`src/rtl/spi_cfg_sequencer.sv`:
```
// SPI configuration sequencer: walks the init table after reset, then serves
// host transactions, owning the SPI engine's four-phase GO/DONE handshake.
module spi_cfg_sequencer #(
    parameter int ADDR_W      = 4,
    parameter int GAP_CYCLES  = 4,
    parameter int SYNC_CYCLES = 8,
    parameter int TIMEOUT     = 255
) (
    input  logic              CLK_1MHZ,
    input  logic              RESET_N,
    input  logic              INIT_START,
    output logic [ADDR_W-1:0] TBL_ADDR,
    input  logic [33:0]       TBL_DATA,
    input  logic              HOST_REQ,
    input  logic [1:0]        HOST_SEL,
    input  logic [31:0]       HOST_DATA,
    output logic              HOST_DONE,
    output logic [31:0]       HOST_RDATA,
    output logic              SPI_GO,
    input  logic              SPI_DONE,
    output logic [31:0]       SPI_IN,
    input  logic [31:0]       SPI_OUT,
    output logic [1:0]        SPI_SEL,
    output logic              SYNC,
    output logic              INIT_BUSY,
    output logic              INIT_DONE,
    output logic              ERR
);

    typedef enum logic [3:0] {
        IDLE, I_LOAD, I_GO, I_WAIT_DONE, I_WAIT_REL, I_GAP, SYNC_P,
        H_GO, H_WAIT_DONE, H_WAIT_REL, H_GAP
    } state_t;

    localparam logic [7:0]        GAP_LAST  = 8'(GAP_CYCLES - 1);
    localparam logic [7:0]        SYNC_LAST = 8'(SYNC_CYCLES - 1);
    localparam logic [7:0]        TMO_LAST  = 8'(TIMEOUT - 1);
    localparam logic [ADDR_W-1:0] ADDR_LAST = '1;

    state_t              state_q, state_d;
    logic [7:0]          cnt_q, cnt_d;
    logic                init_pend_q, init_pend_d;
    logic                armed_q, armed_d;
    logic [ADDR_W-1:0]   tbl_addr_q, tbl_addr_d;
    logic                spi_go_q, spi_go_d;
    logic [31:0]         spi_in_q, spi_in_d;
    logic [1:0]          spi_sel_q, spi_sel_d;
    logic                sync_q, sync_d;
    logic                host_done_q, host_done_d;
    logic [31:0]         host_rdata_q, host_rdata_d;
    logic                init_busy_q, init_busy_d;
    logic                init_done_q, init_done_d;
    logic                err_q, err_d;

    always_comb begin
        state_d      = state_q;
        init_pend_d  = init_pend_q;
        armed_d      = armed_q;
        tbl_addr_d   = tbl_addr_q;
        spi_go_d     = spi_go_q;
        spi_in_d     = spi_in_q;
        spi_sel_d    = spi_sel_q;
        sync_d       = sync_q;
        host_done_d  = 1'b0;
        host_rdata_d = host_rdata_q;
        init_busy_d  = init_busy_q;
        init_done_d  = init_done_q;
        err_d        = err_q;

        case (state_q)
            IDLE: begin
                if (init_pend_q || INIT_START) begin
                    state_d     = I_LOAD;
                    init_pend_d = 1'b0;
                    init_busy_d = 1'b1;
                    init_done_d = 1'b0;
                    err_d       = 1'b0;
                    tbl_addr_d  = '0;
                end else if (HOST_REQ && armed_q) begin
                    state_d   = H_GO;
                    spi_sel_d = HOST_SEL;
                    spi_in_d  = HOST_DATA;
                end
            end
            I_LOAD: begin
                if (TBL_DATA[33:32] == 2'b11) begin
                    state_d = SYNC_P;
                    sync_d  = 1'b1;
                end else begin
                    state_d   = I_GO;
                    spi_sel_d = TBL_DATA[33:32];
                    spi_in_d  = TBL_DATA[31:0];
                end
            end
            I_GO, H_GO: begin
                spi_go_d = 1'b1;
                state_d  = (state_q == I_GO) ? I_WAIT_DONE : H_WAIT_DONE;
            end
            I_WAIT_DONE, H_WAIT_DONE: begin
                // A timeout is handled as a DONE that returns all-ones data
                if (SPI_DONE || cnt_q == TMO_LAST) begin
                    spi_go_d = 1'b0;
                    state_d  = (state_q == I_WAIT_DONE) ? I_WAIT_REL : H_WAIT_REL;
                    if (!SPI_DONE) err_d = 1'b1;
                    if (state_q == H_WAIT_DONE) begin
                        host_done_d  = 1'b1;
                        host_rdata_d = SPI_DONE ? SPI_OUT : 32'hFFFF_FFFF;
                    end
                end
            end
            I_WAIT_REL, H_WAIT_REL: begin
                if (!SPI_DONE || cnt_q == TMO_LAST) begin
                    state_d = (state_q == I_WAIT_REL) ? I_GAP : H_GAP;
                    if (SPI_DONE) err_d = 1'b1;
                end
            end
            I_GAP: begin
                if (cnt_q == GAP_LAST) begin
                    if (tbl_addr_q == ADDR_LAST) begin
                        state_d = SYNC_P;
                        sync_d  = 1'b1;
                    end else begin
                        state_d    = I_LOAD;
                        tbl_addr_d = tbl_addr_q + 1'b1;
                    end
                end
            end
            H_GAP: begin
                if (cnt_q == GAP_LAST) state_d = IDLE;
            end
            SYNC_P: begin
                if (cnt_q == SYNC_LAST) begin
                    state_d     = IDLE;
                    sync_d      = 1'b0;
                    init_busy_d = 1'b0;
                    init_done_d = 1'b1;
                end
            end
            default: state_d = IDLE;
        endcase

        // Init requests during a host transaction wait; during init they are dropped
        if ((state_q inside {H_GO, H_WAIT_DONE, H_WAIT_REL, H_GAP}) && INIT_START)
            init_pend_d = 1'b1;

        if (host_done_d)
            armed_d = 1'b0;
        else if (!HOST_REQ)
            armed_d = 1'b1;

        cnt_d = (state_d != state_q) ? 8'd0 : cnt_q + 8'd1;
    end

    always_ff @(posedge CLK_1MHZ or negedge RESET_N) begin
        if (!RESET_N) begin
            state_q      <= IDLE;
            cnt_q        <= 8'd0;
            init_pend_q  <= 1'b1;
            armed_q      <= 1'b1;
            tbl_addr_q   <= '0;
            spi_go_q     <= 1'b0;
            spi_in_q     <= 32'd0;
            spi_sel_q    <= 2'd0;
            sync_q       <= 1'b0;
            host_done_q  <= 1'b0;
            host_rdata_q <= 32'd0;
            init_busy_q  <= 1'b0;
            init_done_q  <= 1'b0;
            err_q        <= 1'b0;
        end else begin
            state_q      <= state_d;
            cnt_q        <= cnt_d;
            init_pend_q  <= init_pend_d;
            armed_q      <= armed_d;
            tbl_addr_q   <= tbl_addr_d;
            spi_go_q     <= spi_go_d;
            spi_in_q     <= spi_in_d;
            spi_sel_q    <= spi_sel_d;
            sync_q       <= sync_d;
            host_done_q  <= host_done_d;
            host_rdata_q <= host_rdata_d;
            init_busy_q  <= init_busy_d;
            init_done_q  <= init_done_d;
            err_q        <= err_d;
        end
    end

    assign TBL_ADDR   = tbl_addr_q;
    assign SPI_GO     = spi_go_q;
    assign SPI_IN     = spi_in_q;
    assign SPI_SEL    = spi_sel_q;
    assign SYNC       = sync_q;
    assign HOST_DONE  = host_done_q;
    assign HOST_RDATA = host_rdata_q;
    assign INIT_BUSY  = init_busy_q;
    assign INIT_DONE  = init_done_q;
    assign ERR        = err_q;

endmodule

```
`config.mk`:
```
export PLATFORM = ihp-sg13g2
export DESIGN_NAME = spi_cfg_sequencer
export DESIGN_NICKNAME = d
export VERILOG_FILES = /design/src/rtl/spi_cfg_sequencer.sv
export SDC_FILE = /design/constraint.sdc
export NUM_CORES = 1
export LEC_CHECK = 0
export ABC_AREA = 1
export BUFFER_PORTS_ARGS = -buffer_cell sg13g2_buf_4
export CAP_MARGIN = 5
export CORE_ASPECT_RATIO = 1.1
export CORE_UTILIZATION = 40
export CTS_BUF_LIST = sg13g2_buf_8
export DETAILED_ROUTE_END_ITERATION = 6
export HOLD_SLACK_MARGIN = 0.03
export PLACE_DENSITY = 0.71
export REMOVE_ABC_BUFFERS = 1
export SYNTH_ARGS = -nofsm -noshare
export SYNTH_HDL_FRONTEND = slang
export SYNTH_SLANG_ARGS = --single-unit
```
`constraint.sdc`:
```
create_clock -name CLK_1MHZ -period 1.1 [get_ports CLK_1MHZ]
set_input_delay 0.275 -clock CLK_1MHZ [delete_from_list [all_inputs] [get_ports CLK_1MHZ]]
set_output_delay 0.275 -clock CLK_1MHZ [all_outputs]
set_load 0.1 [all_outputs]
```
# After elaboration in Yosys (flattened, before gate mapping)

Index checks and enable logic that the tools add are counted.
W data, S select, Z words.

RAM bits: 0
Memories: 0
Memory bits (read-only): 0
Bits in latches: 0
Flip-flop bits (word level): 90
Bits of input ports: 105
Logic and storage cells: 124

Reduce and logical (&&, ||, !) cells: 27
Shift-type cells: 0
Magnitude comparators: 0
$mul: 0
Equal/unequal tests: 30
Add/sub/neg operators: 2
Multiplexer cells: 51
Bitwise gates (word level): 0
Div/mod/pow operators: 0

Operator list:

| cell                  | number |
|---|---|
| $mux W32              | 4 |
| $pmux W32 S2          | 1 |
| $mux W4               | 13 |
| $pmux W4 S8           | 1 |
| $ne A2 B2 Y1 const B  | 13 |
| $mux W1               | 19 |
| $eq A4 B3 Y1 const B  | 4 |
| $eq A4 B4 Y1 const B  | 4 |
| $reduce_bool A2 Y1    | 6 |
| $add A8 B1 Y8 const B | 1 |
| $eq A4 B2 Y1 const B  | 2 |
| $eq A8 B2 Y1 const B  | 1 |
| $eq A8 B3 Y1 const B  | 1 |
| $eq A8 B8 Y1 const B  | 1 |
| $mux W8               | 1 |
| $pmux W4 S2           | 1 |
| $reduce_and A4 Y1     | 2 |
| $mux W2               | 3 |
| $mux W3               | 2 |
| $pmux W1 S2           | 3 |
| $pmux W1 S3           | 2 |
| $reduce_and A3 Y1     | 2 |
| $reduce_and A6 Y1     | 1 |
| $reduce_bool A3 Y1    | 2 |
| 14 further kinds      | 20 |

# Logic depth before layout (Yosys ltp)

Gate-level depths: netlist of the first run.

Depth after elaboration: 6
Depth in mapped cells: 12
Mapped depth without buffers: 12

# Least setup slack after synthesis of the first run

OpenSTA, ideal clock, no wires.

Kind: flip-flop to flip-flop
Start: reg tbl_addr_q[0], in the netlist TBL_ADDR[0]
End: reg cnt_q[1]
Library setup time: 0.131 ns
Cell stages (with the launch flop): 12
Path slack: -0.337 ns
Arrival time: 1.306 ns
Path through: dfrbpq_1 nand2_2 nor2_1 nand2_1 nand2b_2 nand2_2 nand2b_1 inv_1 nand2_2 nor2_2 nor2_2 nor3_1

Word-level cells in the longest chain between the ends: 6

Ends and longest elaborated chain:

| element                | RTL line | text |
|---|---|---|
| start, declared        | 44       | `logic [ADDR_W-1:0] tbl_addr_q, tbl_addr_d;` |
| start signal, assigned | 175      | `tbl_addr_q <= tbl_addr_d;` |
| $eq A4 B4 Y1           | 119      | `if (tbl_addr_q == ADDR_LAST) begin` |
| $mux W3                | 119      |  |
| $mux W4                | 118      | `if (cnt_q == GAP_LAST) begin` |
| $pmux W4 S8            | 70       | `case (state_q)` |
| $ne A4 B4 Y1           | 151      | `cnt_d = (state_d != state_q) ? 8'd0 : cnt_q + 8'd1;` |
| $mux W8                | 151      |  |
| net cnt_d[1]           | 41       | `logic [7:0] cnt_q, cnt_d;` |
| end signal, assigned   | 172      | `cnt_q <= cnt_d;` |
| end, declared          | 41       |  |

The timed path passes the listed nets, and every way through them passes these cells.
A chain may end at the register's enable or synchronous reset.

# Worst setup path after layout of the first run

Start: reg state_q[1]
End: reg spi_in_q[25], in the netlist SPI_IN[25]

Word-level cells in the longest chain between the ends: 3
Elaborated cells on any way between the ends: 8
Those cells by class: eq/ne: 4; mux: 1; reduce/logical: 3

Ends and longest elaborated chain:

| element                                                      | RTL line | text |
|---|---|---|
| start, declared                                              | 40       | `state_t state_q, state_d;` |
| start signal, assigned                                       | 171      | `state_q <= state_d;` |
| $eq A4 B1 Y1 or $logic_not A4 Y1 (tied branches)             | 70       |  |
| $ne A2 B2 Y1 (no line) or $reduce_bool A2 Y1 (tied branches) | n/a      |  |
| $reduce_and A4 Y1 (no line)                                  | n/a      |  |
| end signal, assigned                                         | 177      | `spi_in_q <= spi_in_d;` |
| end, declared                                                | 46       | `logic [31:0] spi_in_q, spi_in_d;` |

Several ways; a longest one is shown, not always the timed one.

==> reports/summary.txt, run 1 <==
Outcome = finished, violations left
Failing checks = max-fanout violations, negative setup slack
Metal3 wire length = 8530 microns
Num ports = 181
CP Capture Type = flip-flop
Initial Util = 40.6%
Minimum clock period = 1.21 ns
Num CTS Buffers = 17
ANT cells = 0
Switching Power = 8.00 mW
FILL cells = 968
Area growth syn-to-layout = 58.4%
Iteration-0 DRC count of the detailed router = 182
CTS sink cnt = 90
Type of origin of the critical path = flip-flop
Worst Hold Class = in -> reg
Gr usage total = 8.48%
PnR worst setup slack = -0.111 ns
Yosys warnings = 1
Max-slew violation count = 0
Clock Latency Late Sink = 0.23 ns
Max-Slew Margin vs Limit = 91.7%
Post-Syn Area = 8080 sq um
XOR/XNOR Fraction of Synth Area = 1.08%
Die footprint = 31400 sq um
Crit path DAT = 1.32 ns
Metal2 wire length = 11100 microns
Routed wire length = 19800 microns
PD cells = 1470 nW/um^2
Pre-antenna DRT Iters = 4
Peak VDD IR = 21.8 mV
Synth Instances = 504
CTS clk-pin slew, worst paths = 0.03 ns
Final setup violation count = 43
Largest net degree at the start of global routing = 17
Remaining global-route overflow = 0
Unrepaired setup endpoints after global routing = true
Internal = 10.9 mW
Fin. Hold Viols = 0
Routed vias/inst = 5.26
Hold_buf cts = 0
Post-synthesis mux area share = 0%
Main combinational cell family by area after synthesis = simple AND/OR/NAND/NOR gates
Initial antenna violation count = 0
Layout Utilization = 64.3%
Critical-path top delay cell = dfrbpq_2
Metal4 wire length = 234 microns
Crit path cell chain = buf_1 -> nor2_2 -> nand2_2 -> nor2b_2 -> a22oi_1 -> buf_8 -> buf_16 -> buf_16 -> nor2_2 -> a21oi_2
DP Worst Slack = -0.181 ns
Die X = 170 microns
PortBufs = 180
Post-DP HPWL = 15900 microns
Non-Filler Instances = 836
Root buffer cell = buf_8
# Taps = 0
Tcrit/Tclk final = 110%
Clock Path Buffers = 2
ANT nets after route = 0
Worst Clk Skew = 0.00340 ns
Part of the power in registers = 35.5%
Comb pwr share = 54.1%
First-pass GRT wire length = 30100 microns
Distinct cells, synth = 29
Req. time, crit path = 1.21 ns
Residual DRC = 0
Final nets = 937
Dpl cells = 786
Syn avg cell area = 16.0 sq um
Via Count = 4396
Seq/Total Area, Yosys = 54.6%
FF+latch count, synth = 90
Clk pwr share = 10.4%
Crit path kind = reg -> reg
Vias in the first global route = 4571
Total power = 18.9 mW
Share of cells above drive strength 1 = 43.2%
Post-synthesis simple-gate area fraction = 18.8%
Top fanout value on the critical path = 8
Core area = 19900 sq um
Final GP Congestion = 0.593
CTS tree = built
Wire length per cell = 23.7 microns
Fmax = 826 MHz
Lkg Pwr = 566 nW
Die H = 184 microns
H-tree Lvls = 4
Max-cap violation count = 0
Row count = 39
Compound-Gate Fraction of Synth Area = 15.8%
CP max stage delay = 0.20 ns
Final hold slack = 0.213 ns
Slew @ Worst Pin = 0.208 ns
Switching share of total power = 42.4%
Max-fanout violation count = 1
[cells in the final DEF, fill, tap and decap left out]
cell      instances
a21o_1            3
a21oi_1          19
a21oi_2          26
a22oi_1          34
and2_2            1
buf_1           102
buf_16            7
buf_2            22
buf_4           185
buf_8            33
dfrbpq_1         77
dfrbpq_2         13
inv_1            89
inv_2             5
inv_4             1
nand2_1          13
nand2_2          21
nand2b_1         39
nand2b_2          3
nand3_1          11
nand3b_1          1
nand4_1           3
nor2_1           36
nor2_2           30
nor2b_2           4
nor3_1            4
nor3_2            9
nor4_2            1
o21ai_1          38
xnor2_1           5
xor2_1            1
[layer usage]
| metal | vias up | share of wire, % | global-route usage, % |
|---|---|---|---|
| Metal1 | 2360 | - | - |
| Metal2 | 1974 | 56 | 21.5 |
| Metal3 | 62 | 43 | 13.3 |
| Metal4 | 0 | 1.2 | 0 |
| Metal5 | - | 0 | 0 |
[path summary, 6_finish.rpt]
kind                       slack [ns]  depth (start not counted)                 start                   endpoint
max                             -0.11                         10  state_q[1]$_DFF_PN0_     SPI_IN[25]$_DFFE_PN0P_
min                              0.21                          3            SPI_OUT[6]  HOST_RDATA[6]$_DFFE_PN0P_
max reg2reg                     -0.11                         10  state_q[1]$_DFF_PN0_     SPI_IN[25]$_DFFE_PN0P_
min reg2reg                      0.29                          2       ERR$_DFFE_PN0P_            ERR$_DFFE_PN0P_
max in group asynchronous        0.52                          3               RESET_N  HOST_RDATA[8]$_DFFE_PN0P_
min in group asynchronous        0.26                          1               RESET_N     SPI_IN[27]$_DFFE_PN0P_
[cell usage after synthesis, drive strengths merged]
| library cell | number | share of area (%) |
|---|---|---|
| nand2b | 42 | 4.9 |
| nor4 | 1 | 0.13 |
| nor2b | 4 | 0.58 |
| and2 | 1 | 0.11 |
| nand2 | 34 | 3.6 |
| o21ai | 38 | 4.3 |
| nand4 | 3 | 0.40 |
| a21o | 3 | 0.47 |
| nand3 | 11 | 1.2 |
| inv | 89 | 6.1 |
| xor2 | 1 | 0.18 |
| nor3 | 13 | 1.5 |
| a21oi | 45 | 6.5 |
| a22oi | 34 | 4.6 |
| nand3b | 1 | 0.16 |
| dfrbpq | 90 | 55 |
| nor2 | 66 | 6.2 |
| buf | 23 | 3.7 |
| xnor2 | 5 | 0.90 |
[sequential cells by signal, indices dropped and copies added, names as in the netlist]
signal and cells:
SPI_SEL 2, INIT_BUSY 1, INIT_DONE 1, cnt_q 8, init_pend_q 1, SPI_IN 32, armed_q 1, SPI_GO 1
HOST_DONE 1, HOST_RDATA 32, SYNC 1, ERR 1, TBL_ADDR 4, state_q 4
[power groups by stage]
stage	Sequential (mW)	Combinational (mW)	Clock (mW)
final	6.70	10.2	1.96
after global routing	6.81	10.8	2.14
after CTS	6.70	10.1	2.00
after detailed placement	6.69	9.38	0
after global placement	6.66	9.25	0
after floorplan	10.5	2.00	0
[area by class of cell]
cell class              count  area, sq um  area share, %
multi-input cells         302         3110           24.3
clock buffers              17          401           3.13
flip-flops and latches     90         4430           34.6
clock inverters             6         32.7          0.255
inverters                  89          499           3.90
repair buffers            332         4320           33.8
[stage by stage]
stage	cell area, sq um	setup TNS, ns
after global placement	11600	-5.67
final	12800	-3.41
after floorplan	7780	-79.60
after detailed placement	11600	-8.37
after global routing	12800	-7.09
after CTS	12500	-2.32
[worst max-delay path: cells and delay by family, from the launching register on]
family                 cells  cell delay, ns
flip-flops                 1            0.20
AND/OR/NAND/NOR            4            0.37
AO/OA/AOI/OAI              2            0.15
buffers and inverters      4            0.38
[cell families after synthesis]
family | count (synthesis)
simple gates | 176
compound gates | 120
buf+inv | 112
flops | 90
xor+xnor | 6
[what timing repair did]
action                     4_1_cts  5_1_grt
gates resized for setup         55       41
setup endpoints to repair       77       83
pin swaps                        9       23
setup buffers                   19       11
(Power assumes the default switching activity.)
==> inputs of run 2 (changes only) <==
--- a/config.mk
+++ b/config.mk
@@ -6,14 +6,14 @@
 export NUM_CORES = 1
 export LEC_CHECK = 0
 export ABC_AREA = 1
-export BUFFER_PORTS_ARGS = -buffer_cell sg13g2_buf_4
 export CAP_MARGIN = 5
 export CORE_ASPECT_RATIO = 1.1
 export CORE_UTILIZATION = 40
 export CTS_BUF_LIST = sg13g2_buf_8
 export DETAILED_ROUTE_END_ITERATION = 6
+export DONT_BUFFER_PORTS = 1
 export HOLD_SLACK_MARGIN = 0.03
-export PLACE_DENSITY = 0.71
+export PLACE_DENSITY = 0.6
 export REMOVE_ABC_BUFFERS = 1
 export SYNTH_ARGS = -nofsm -noshare
 export SYNTH_HDL_FRONTEND = slang
==> reports/summary.txt, run 2 (synthesis gave the netlist of run 1 again) <==
Hold_buf cts = 0 (unchanged)
PD cells = 1680 nW/um^2 (+14%)
Fmax = 822 MHz (-0.43%)
Max-fanout violation count = 1 (unchanged)
CTS tree = built
Clock Latency Late Sink = 0.23 ns (about the same)
Final GP Congestion = 0.594 (+0.17%)
Worst Clk Skew = 0.00303 ns (-0.000363 ns)
Post-DP HPWL = 13700 microns (-14%)
Peak VDD IR = 22.2 mV (+1.5%)
Slew @ Worst Pin = 0.273 ns (+0.0657 ns)
Residual DRC = 0 (unchanged)
Tcrit/Tclk final = 111% (+0.48 points)
Hold endpoint = init_pend_q$_DFFE_PN1P_
Max-slew violation count = 0 (unchanged)
Hold Crit Depth = 1 (-2)
CP Capture Type = flip-flop
Final nets = 815 (-13%)
Crit path DAT = 1.32 ns (about the same)
Most frequent cells in the layout = buf_2, inv_1, dfrbpq_1, buf_1, nor2_2
Area growth syn-to-layout = 38.2%
Metal4 wire length = 393 microns (+68%)
Failing checks = max-fanout violations, negative setup slack
Metal3 wire length = 8510 microns (-0.20%)
Top fanout value on the critical path = 4 (-4)
Via Count = 3929 (-11%)
Critical-path top delay cell = dfrbpq_2
Routed wire length = 18500 microns (-6.9%)
PortBufs = 0 (-100%)
Unrepaired setup endpoints after global routing = true
Clock Path Buffers = 2 (unchanged)
Worst hold start = INIT_START
Total power = 18.8 mW (-0.48%)
Root buffer cell = buf_8
Initial antenna violation count = 0 (unchanged)
Lkg Pwr = 636 nW (+12%)
Max-cap violation count = 0 (unchanged)
Vias in the first global route = 4039 (-12%)
Worst R2R End = TBL_ADDR[2]$_DFFE_PN0P_
Minimum clock period = 1.22 ns (+0.00525 ns)
Row count = 39 (unchanged)
Routed vias/inst = 5.50 (+4.6%)
Die X = 170 microns (unchanged)
Outcome = finished, violations left
Crit path cell chain = buf_8 -> inv_8 -> nor2_2 -> buf_1 -> nand2_2 -> buf_8 -> nor2_2 -> inv_2 -> o21ai_1 -> o21ai_1
PnR worst setup slack = -0.116 ns (-0.00525 ns)
Max-Slew Margin vs Limit = 89.1% (-2.6 points)
Crit path kind = reg -> reg
# Taps = 0 (unchanged)
ANT cells = 0 (unchanged)
Num CTS Buffers = 17 (unchanged)
Largest net degree at the start of global routing = 91 (+74)
Pre-antenna DRT Iters = 4 (unchanged)
Commonest non-fill, non-tap cell in the layout = buf_2
Type of origin of the critical path = flip-flop
Layout Utilization = 56.1% (-8.2 points)
Iteration-0 DRC count of the detailed router = 196 (+7.7%)
Flop2flop setup slack = -0.12 ns (about the same)
CTS sink cnt = 90 (unchanged)
Final setup violation count = 75 (+74%)
Core area = 19900 sq um (unchanged)
Remaining global-route overflow = 0 (unchanged)
Num ports = 181 (unchanged)
Metal2 wire length = 9550 microns (-14%)
FILL cells = 1089 (+13%)
CTS clk-pin slew, worst paths = 0.03 ns (about the same)
FF-to-FF Start = state_q[0]$_DFF_PN0_
Initial Util = 40.6% (unchanged)
Gr usage total = 7.71% (-0.76 points)
H-tree Lvls = 4 (unchanged)
Fin. Hold Viols = 0 (unchanged)
Share of cells above drive strength 1 = 41.5% (-1.7 points)
Worst Hold Class = in -> reg
Die footprint = 31400 sq um (unchanged)
CP max stage delay = 0.21 ns (about the same)
Req. time, crit path = 1.20 ns (about the same)
Worst r2r path cells = 10 (unchanged)
ANT nets after route = 0 (unchanged)
First-pass GRT wire length = 27100 microns (-10%)
Wire length per cell = 25.9 microns (+9.0%)
Die H = 184 microns (unchanged)
-- run 2: changes by cell type in the layout (fill, tap and decap cells not counted), moves of 20 or more --
cell    change
buf_1      -27
buf_4     -180
nor2_2     +20
buf_2      +76
nor2_1     -20
-- run 2: through the flow --
step / setup slack (ns) / hold WS [ns] / cells / cell area (sq um) / setup TNS, ns
after detailed placement: -0.204 / 0.280 / 662 / 9500 / -8.57
after global placement: -0.155 / 0.279 / 661 / 9490 / -5.78
final: -0.116 / 0.125 / 714 / 11200 / -4.61
after floorplan: -2.07 / 0.277 / 481 / 7780 / -79.60
after CTS: -0.107 / 0.104 / 705 / 10600 / -3.07
after global routing: -0.206 / 0.104 / 714 / 11200 / -9.70
-- run 2: cell type report --
class / count / area (sq um) / area share (%)
Multi-Input combinational cell: 302 / 3240 / 29.1
Inverter: 89 / 506 / 4.54
Sequential cell: 90 / 4430 / 39.7
Clock buffer: 17 / 401 / 3.59
Clock inverter: 6 / 32.7 / 0.293
Timing Repair Buffer: 210 / 2540 / 22.8
-- run 2: critical path: cells and delay by family, from the launching register on --
kind                   cells  cell delay [ns]
AND/OR/NAND/NOR            3             0.26
buffers and inverters      5             0.35
AO/OA/AOI/OAI              2             0.27
flip-flops                 1             0.21
-- run 2: what timing repair did --
item / in CTS / in global routing
cloned: 0 / 0
setup endpoints to repair: 83 / 85
gates resized for setup: 78 / 91
setup buffers: 20 / 14
pin swaps: 20 / 55
-- run 2: where the power goes --
group / internal (mW) / switching [mW]
clock: 1.14 / 0.836
sequential: 6.18 / 0.286
combinational: 3.41 / 6.92
total: 10.7 / 8.04
-- run 2: worst max path at each step --
stage / from / endpoint / slack (ns) / cells after the start
6_report: state_q[0]$_DFF_PN0_ / TBL_ADDR[2]$_DFFE_PN0P_ / -0.12 / 10
5_1_grt: state_q[0]$_DFF_PN0_ / TBL_ADDR[2]$_DFFE_PN0P_ / -0.21 / 10
4_1_cts: state_q[0]$_DFF_PN0_ / cnt_q[2]$_DFF_PN0_ / -0.11 / 14
3_3_place_gp: state_q[0]$_DFF_PN0_ / SPI_IN[30]$_DFFE_PN0P_ / -0.15 / 9
2_1_floorplan: state_q[0]$_DFF_PN0_ / SPI_IN[12]$_DFFE_PN0P_ / -2.07 / 6
3_5_place_dp: state_q[0]$_DFF_PN0_ / HOST_RDATA[8]$_DFFE_PN0P_ / -0.20 / 8
-- run 2: metal layers --
layer   part of all wire (%)  vias to the layer above  GRT usage [%]
Metal2                    52                     1758           18.3
Metal1                     -                     2112              -
Metal5                     0                        -              0
Metal4                   2.1                        0          0.116
Metal3                    46                       59           12.9
==> inputs of run 3 (changes only) <==
--- a/config.mk
+++ b/config.mk
@@ -15,6 +15,7 @@
 export HOLD_SLACK_MARGIN = 0.03
 export PLACE_DENSITY = 0.6
 export REMOVE_ABC_BUFFERS = 1
+export SKIP_LAST_GASP = 1
 export SYNTH_ARGS = -nofsm -noshare
 export SYNTH_HDL_FRONTEND = slang
 export SYNTH_SLANG_ARGS = --single-unit
==> reports/summary.txt, run 3 (synthesis gave the netlist of run 1 again) <==
Outcome = finished, violations left
Failing checks = max-fanout violations, negative setup slack
FF+latch area = 4430 sq um (unchanged)
CP endpoint = SPI_IN[6]$_DFFE_PN0P_
Residual DRC = 0 (unchanged)
Core area = 19900 sq um (unchanged)
Die footprint = 31400 sq um (unchanged)
Post-DP HPWL = 13700 microns (unchanged)
Layout Utilization = 55.8% (-0.37 points)
PnR worst setup slack = -0.120 ns (-0.00355 ns)
Row count = 39 (unchanged)
ANT nets after route = 0 (unchanged)
Vias in the first global route = 4040 (+0.025%)
FF-to-FF Start = state_q[0]$_DFF_PN0_
Max-slew violation count = 0 (unchanged)
Num CTS Buffers = 17 (unchanged)
Switching Power = 7.99 mW (-0.63%)
PD cells = 1690 nW/um^2 (+0.60%)
Most frequent cells in the layout = buf_2, inv_1, dfrbpq_1, buf_1, nor2_2
Unrepaired setup endpoints after global routing = true
Max-cap violation count = 0 (unchanged)
Lkg Pwr = 641 nW (+0.71%)
Crit path DAT = 1.32 ns (about the same)
FILL cells = 1089 (unchanged)
Initial antenna violation count = 0 (unchanged)
Wire length per cell = 25.8 microns (-0.30%)
Worst Clk Skew = 0.00356 ns (+0.000524 ns)
Fmax = 820 MHz (-0.29%)
Flop2flop setup slack = -0.12 ns (about the same)
Fin. Hold Viols = 0 (unchanged)
Minimum clock period = 1.22 ns (+0.00355 ns)
Clk pwr share = 10.5% (about the same)
Max-Slew Margin vs Limit = 89.7% (+0.63 points)
Final setup violation count = 65 (-13%)
Max-fanout violation count = 1 (unchanged)
Die H = 184 microns (unchanged)
Num ports = 181 (unchanged)
Part of the power in registers = 34.4% (about the same)
Final GP Congestion = 0.594 (unchanged)
CTS tree = built
Worst Setup SP = state_q[0]$_DFF_PN0_
Final nets = 809 (-0.74%)
Gr usage total = 7.71% (unchanged)
Worst Hold Class = in -> reg
CTS clk-pin slew, worst paths = 0.03 ns (about the same)
Critical-path top delay cell = dfrbpq_2
Worst r2r path cells = 11 (+1)
Routed wire length = 18200 microns (-1.1%)
Initial Util = 40.6% (unchanged)
Total power = 18.8 mW (about the same)
Via Count = 3901 (-0.71%)
Pre-antenna DRT Iters = 4 (unchanged)
Internal = 10.8 mW (+0.38%)
Switching share of total power = 42.6% (-0.25 points)
# Taps = 0 (unchanged)
Peak VDD IR = 21.6 mV (-2.4%)
Worst R2R End = SPI_IN[6]$_DFFE_PN0P_
Remaining global-route overflow = 0 (unchanged)
DP Worst Slack = -0.204 ns (unchanged)
First-pass GRT wire length = 27100 microns (unchanged)
Area growth syn-to-layout = 37.3%
PortBufs = 0 (unchanged)
Share of cells above drive strength 1 = 39.5% (-1.9 points)
Non-Filler Instances = 708 (-0.84%)
CTS sink cnt = 90 (unchanged)
Top fanout value on the critical path = 5 (+1)
Type of origin of the critical path = flip-flop
Clock Path Buffers = 2 (unchanged)
Clock Latency Late Sink = 0.23 ns (about the same)
Tcrit/Tclk final = 111% (+0.32 points)
Largest net degree at the start of global routing = 91 (unchanged)
Die X = 170 microns (unchanged)
H-tree Lvls = 4 (unchanged)
Commonest non-fill, non-tap cell in the layout = buf_2
Routed vias/inst = 5.51 (+0.13%)
Crit path kind = reg -> reg
Crit path cell chain = buf_8 -> inv_8 -> nor2_2 -> nand2_2 -> buf_1 -> a22oi_1 -> buf_8 -> buf_16 -> buf_16 -> nor2_2 -> a21oi_2
Req. time, crit path = 1.20 ns (about the same)
CP Capture Type = flip-flop
Footprint of the multi-input gates = 3200 sq um (-1.4%)
Slew @ Worst Pin = 0.257 ns (-0.0159 ns)
Dpl cells = 662 (unchanged)
ANT cells = 0 (unchanged)
Iteration-0 DRC count of the detailed router = 203 (+3.6%)
Root buffer cell = buf_8
CP max stage delay = 0.21 ns (about the same)
Comb pwr share = 55.1% (about the same)
[run 3: cell count changes in the layout (fill, tap and decap cells not counted), moves of 3 or more]
cell / delta
inv_1: +4
nor2_2: -4
nor2_1: +4
a21oi_2: -3
buf_1: -4
a21oi_1: +3
inv_2: -4
buf_2: -3
[run 3: area by class of cell]
cell class	instances	area share (%)
clock buffer	17	3.62
clock inverter	6	0.295
multi-input combinational	302	28.9
timing repair buffer	204	22.8
sequential	90	40.0
inverter	89	4.50
[run 3: metrics by stage]
step / hold slack [ns] / cell area (sq um) / setup TNS, ns
after global placement: 0.279 / 9490 / -5.78
after floorplan: 0.277 / 7780 / -79.60
final: 0.124 / 11100 / -4.41
after CTS: 0.104 / 10600 / -3.10
after global routing: 0.104 / 11100 / -9.53
after detailed placement: 0.280 / 9500 / -8.57
[run 3: repair_timing]
item	4_1_cts	5_1_grt
setup buffers	20	8
hold buffers	0	0
pin swaps	16	40
setup endpoints to repair	83	85
gates resized for setup	75	81
[run 3: how the worst min path moves through the flow]
| stage | start | end | slack [ns] | cells after the start |
|---|---|---|---|---|
| final | INIT_START | init_pend_q$_DFFE_PN1P_ | 0.12 | 1 |
| after global routing | INIT_START | init_pend_q$_DFFE_PN1P_ | 0.10 | 1 |
| after floorplan | init_pend_q$_DFFE_PN1P_ | init_pend_q$_DFFE_PN1P_ | 0.28 | 2 |
| after global placement | HOST_RDATA[31]$_DFFE_PN0P_ | HOST_RDATA[31]$_DFFE_PN0P_ | 0.28 | 2 |
| after detailed placement | HOST_RDATA[26]$_DFFE_PN0P_ | HOST_RDATA[26]$_DFFE_PN0P_ | 0.28 | 2 |
| after CTS | INIT_START | init_pend_q$_DFFE_PN1P_ | 0.10 | 1 |
[run 3: critical path: cells and delay by family (launching register included)]
| family | cells | cell delay [ns] |
|---|---|---|
| AO/OA/AOI/OAI | 2 | 0.18 |
| buffers and inverters | 6 | 0.49 |
| flip-flops | 1 | 0.21 |
| AND/OR/NAND/NOR | 3 | 0.22 |
[run 3: per-layer routing]
layer   up-vias  global-route usage (%)  routed length (microns)  part of all wire (%)
Metal1     2100                       -                        -                     -
Metal2     1733                    18.3                     9330                    51
Metal3       68                    12.9                     8470                    46
Metal4        0                   0.116                      444                   2.4
Metal5        -                       0                        0                     0
[run 3: power groups by stage]
stage	Sequential (mW)	Clock, mW	Combinational [mW]
floorplan	10.5	0	2.00
global placement	6.45	0	8.57
detailed placement	6.48	0	8.65
CTS	6.46	2.04	9.78
global route	6.54	2.15	10.9
finish	6.46	1.97	10.3
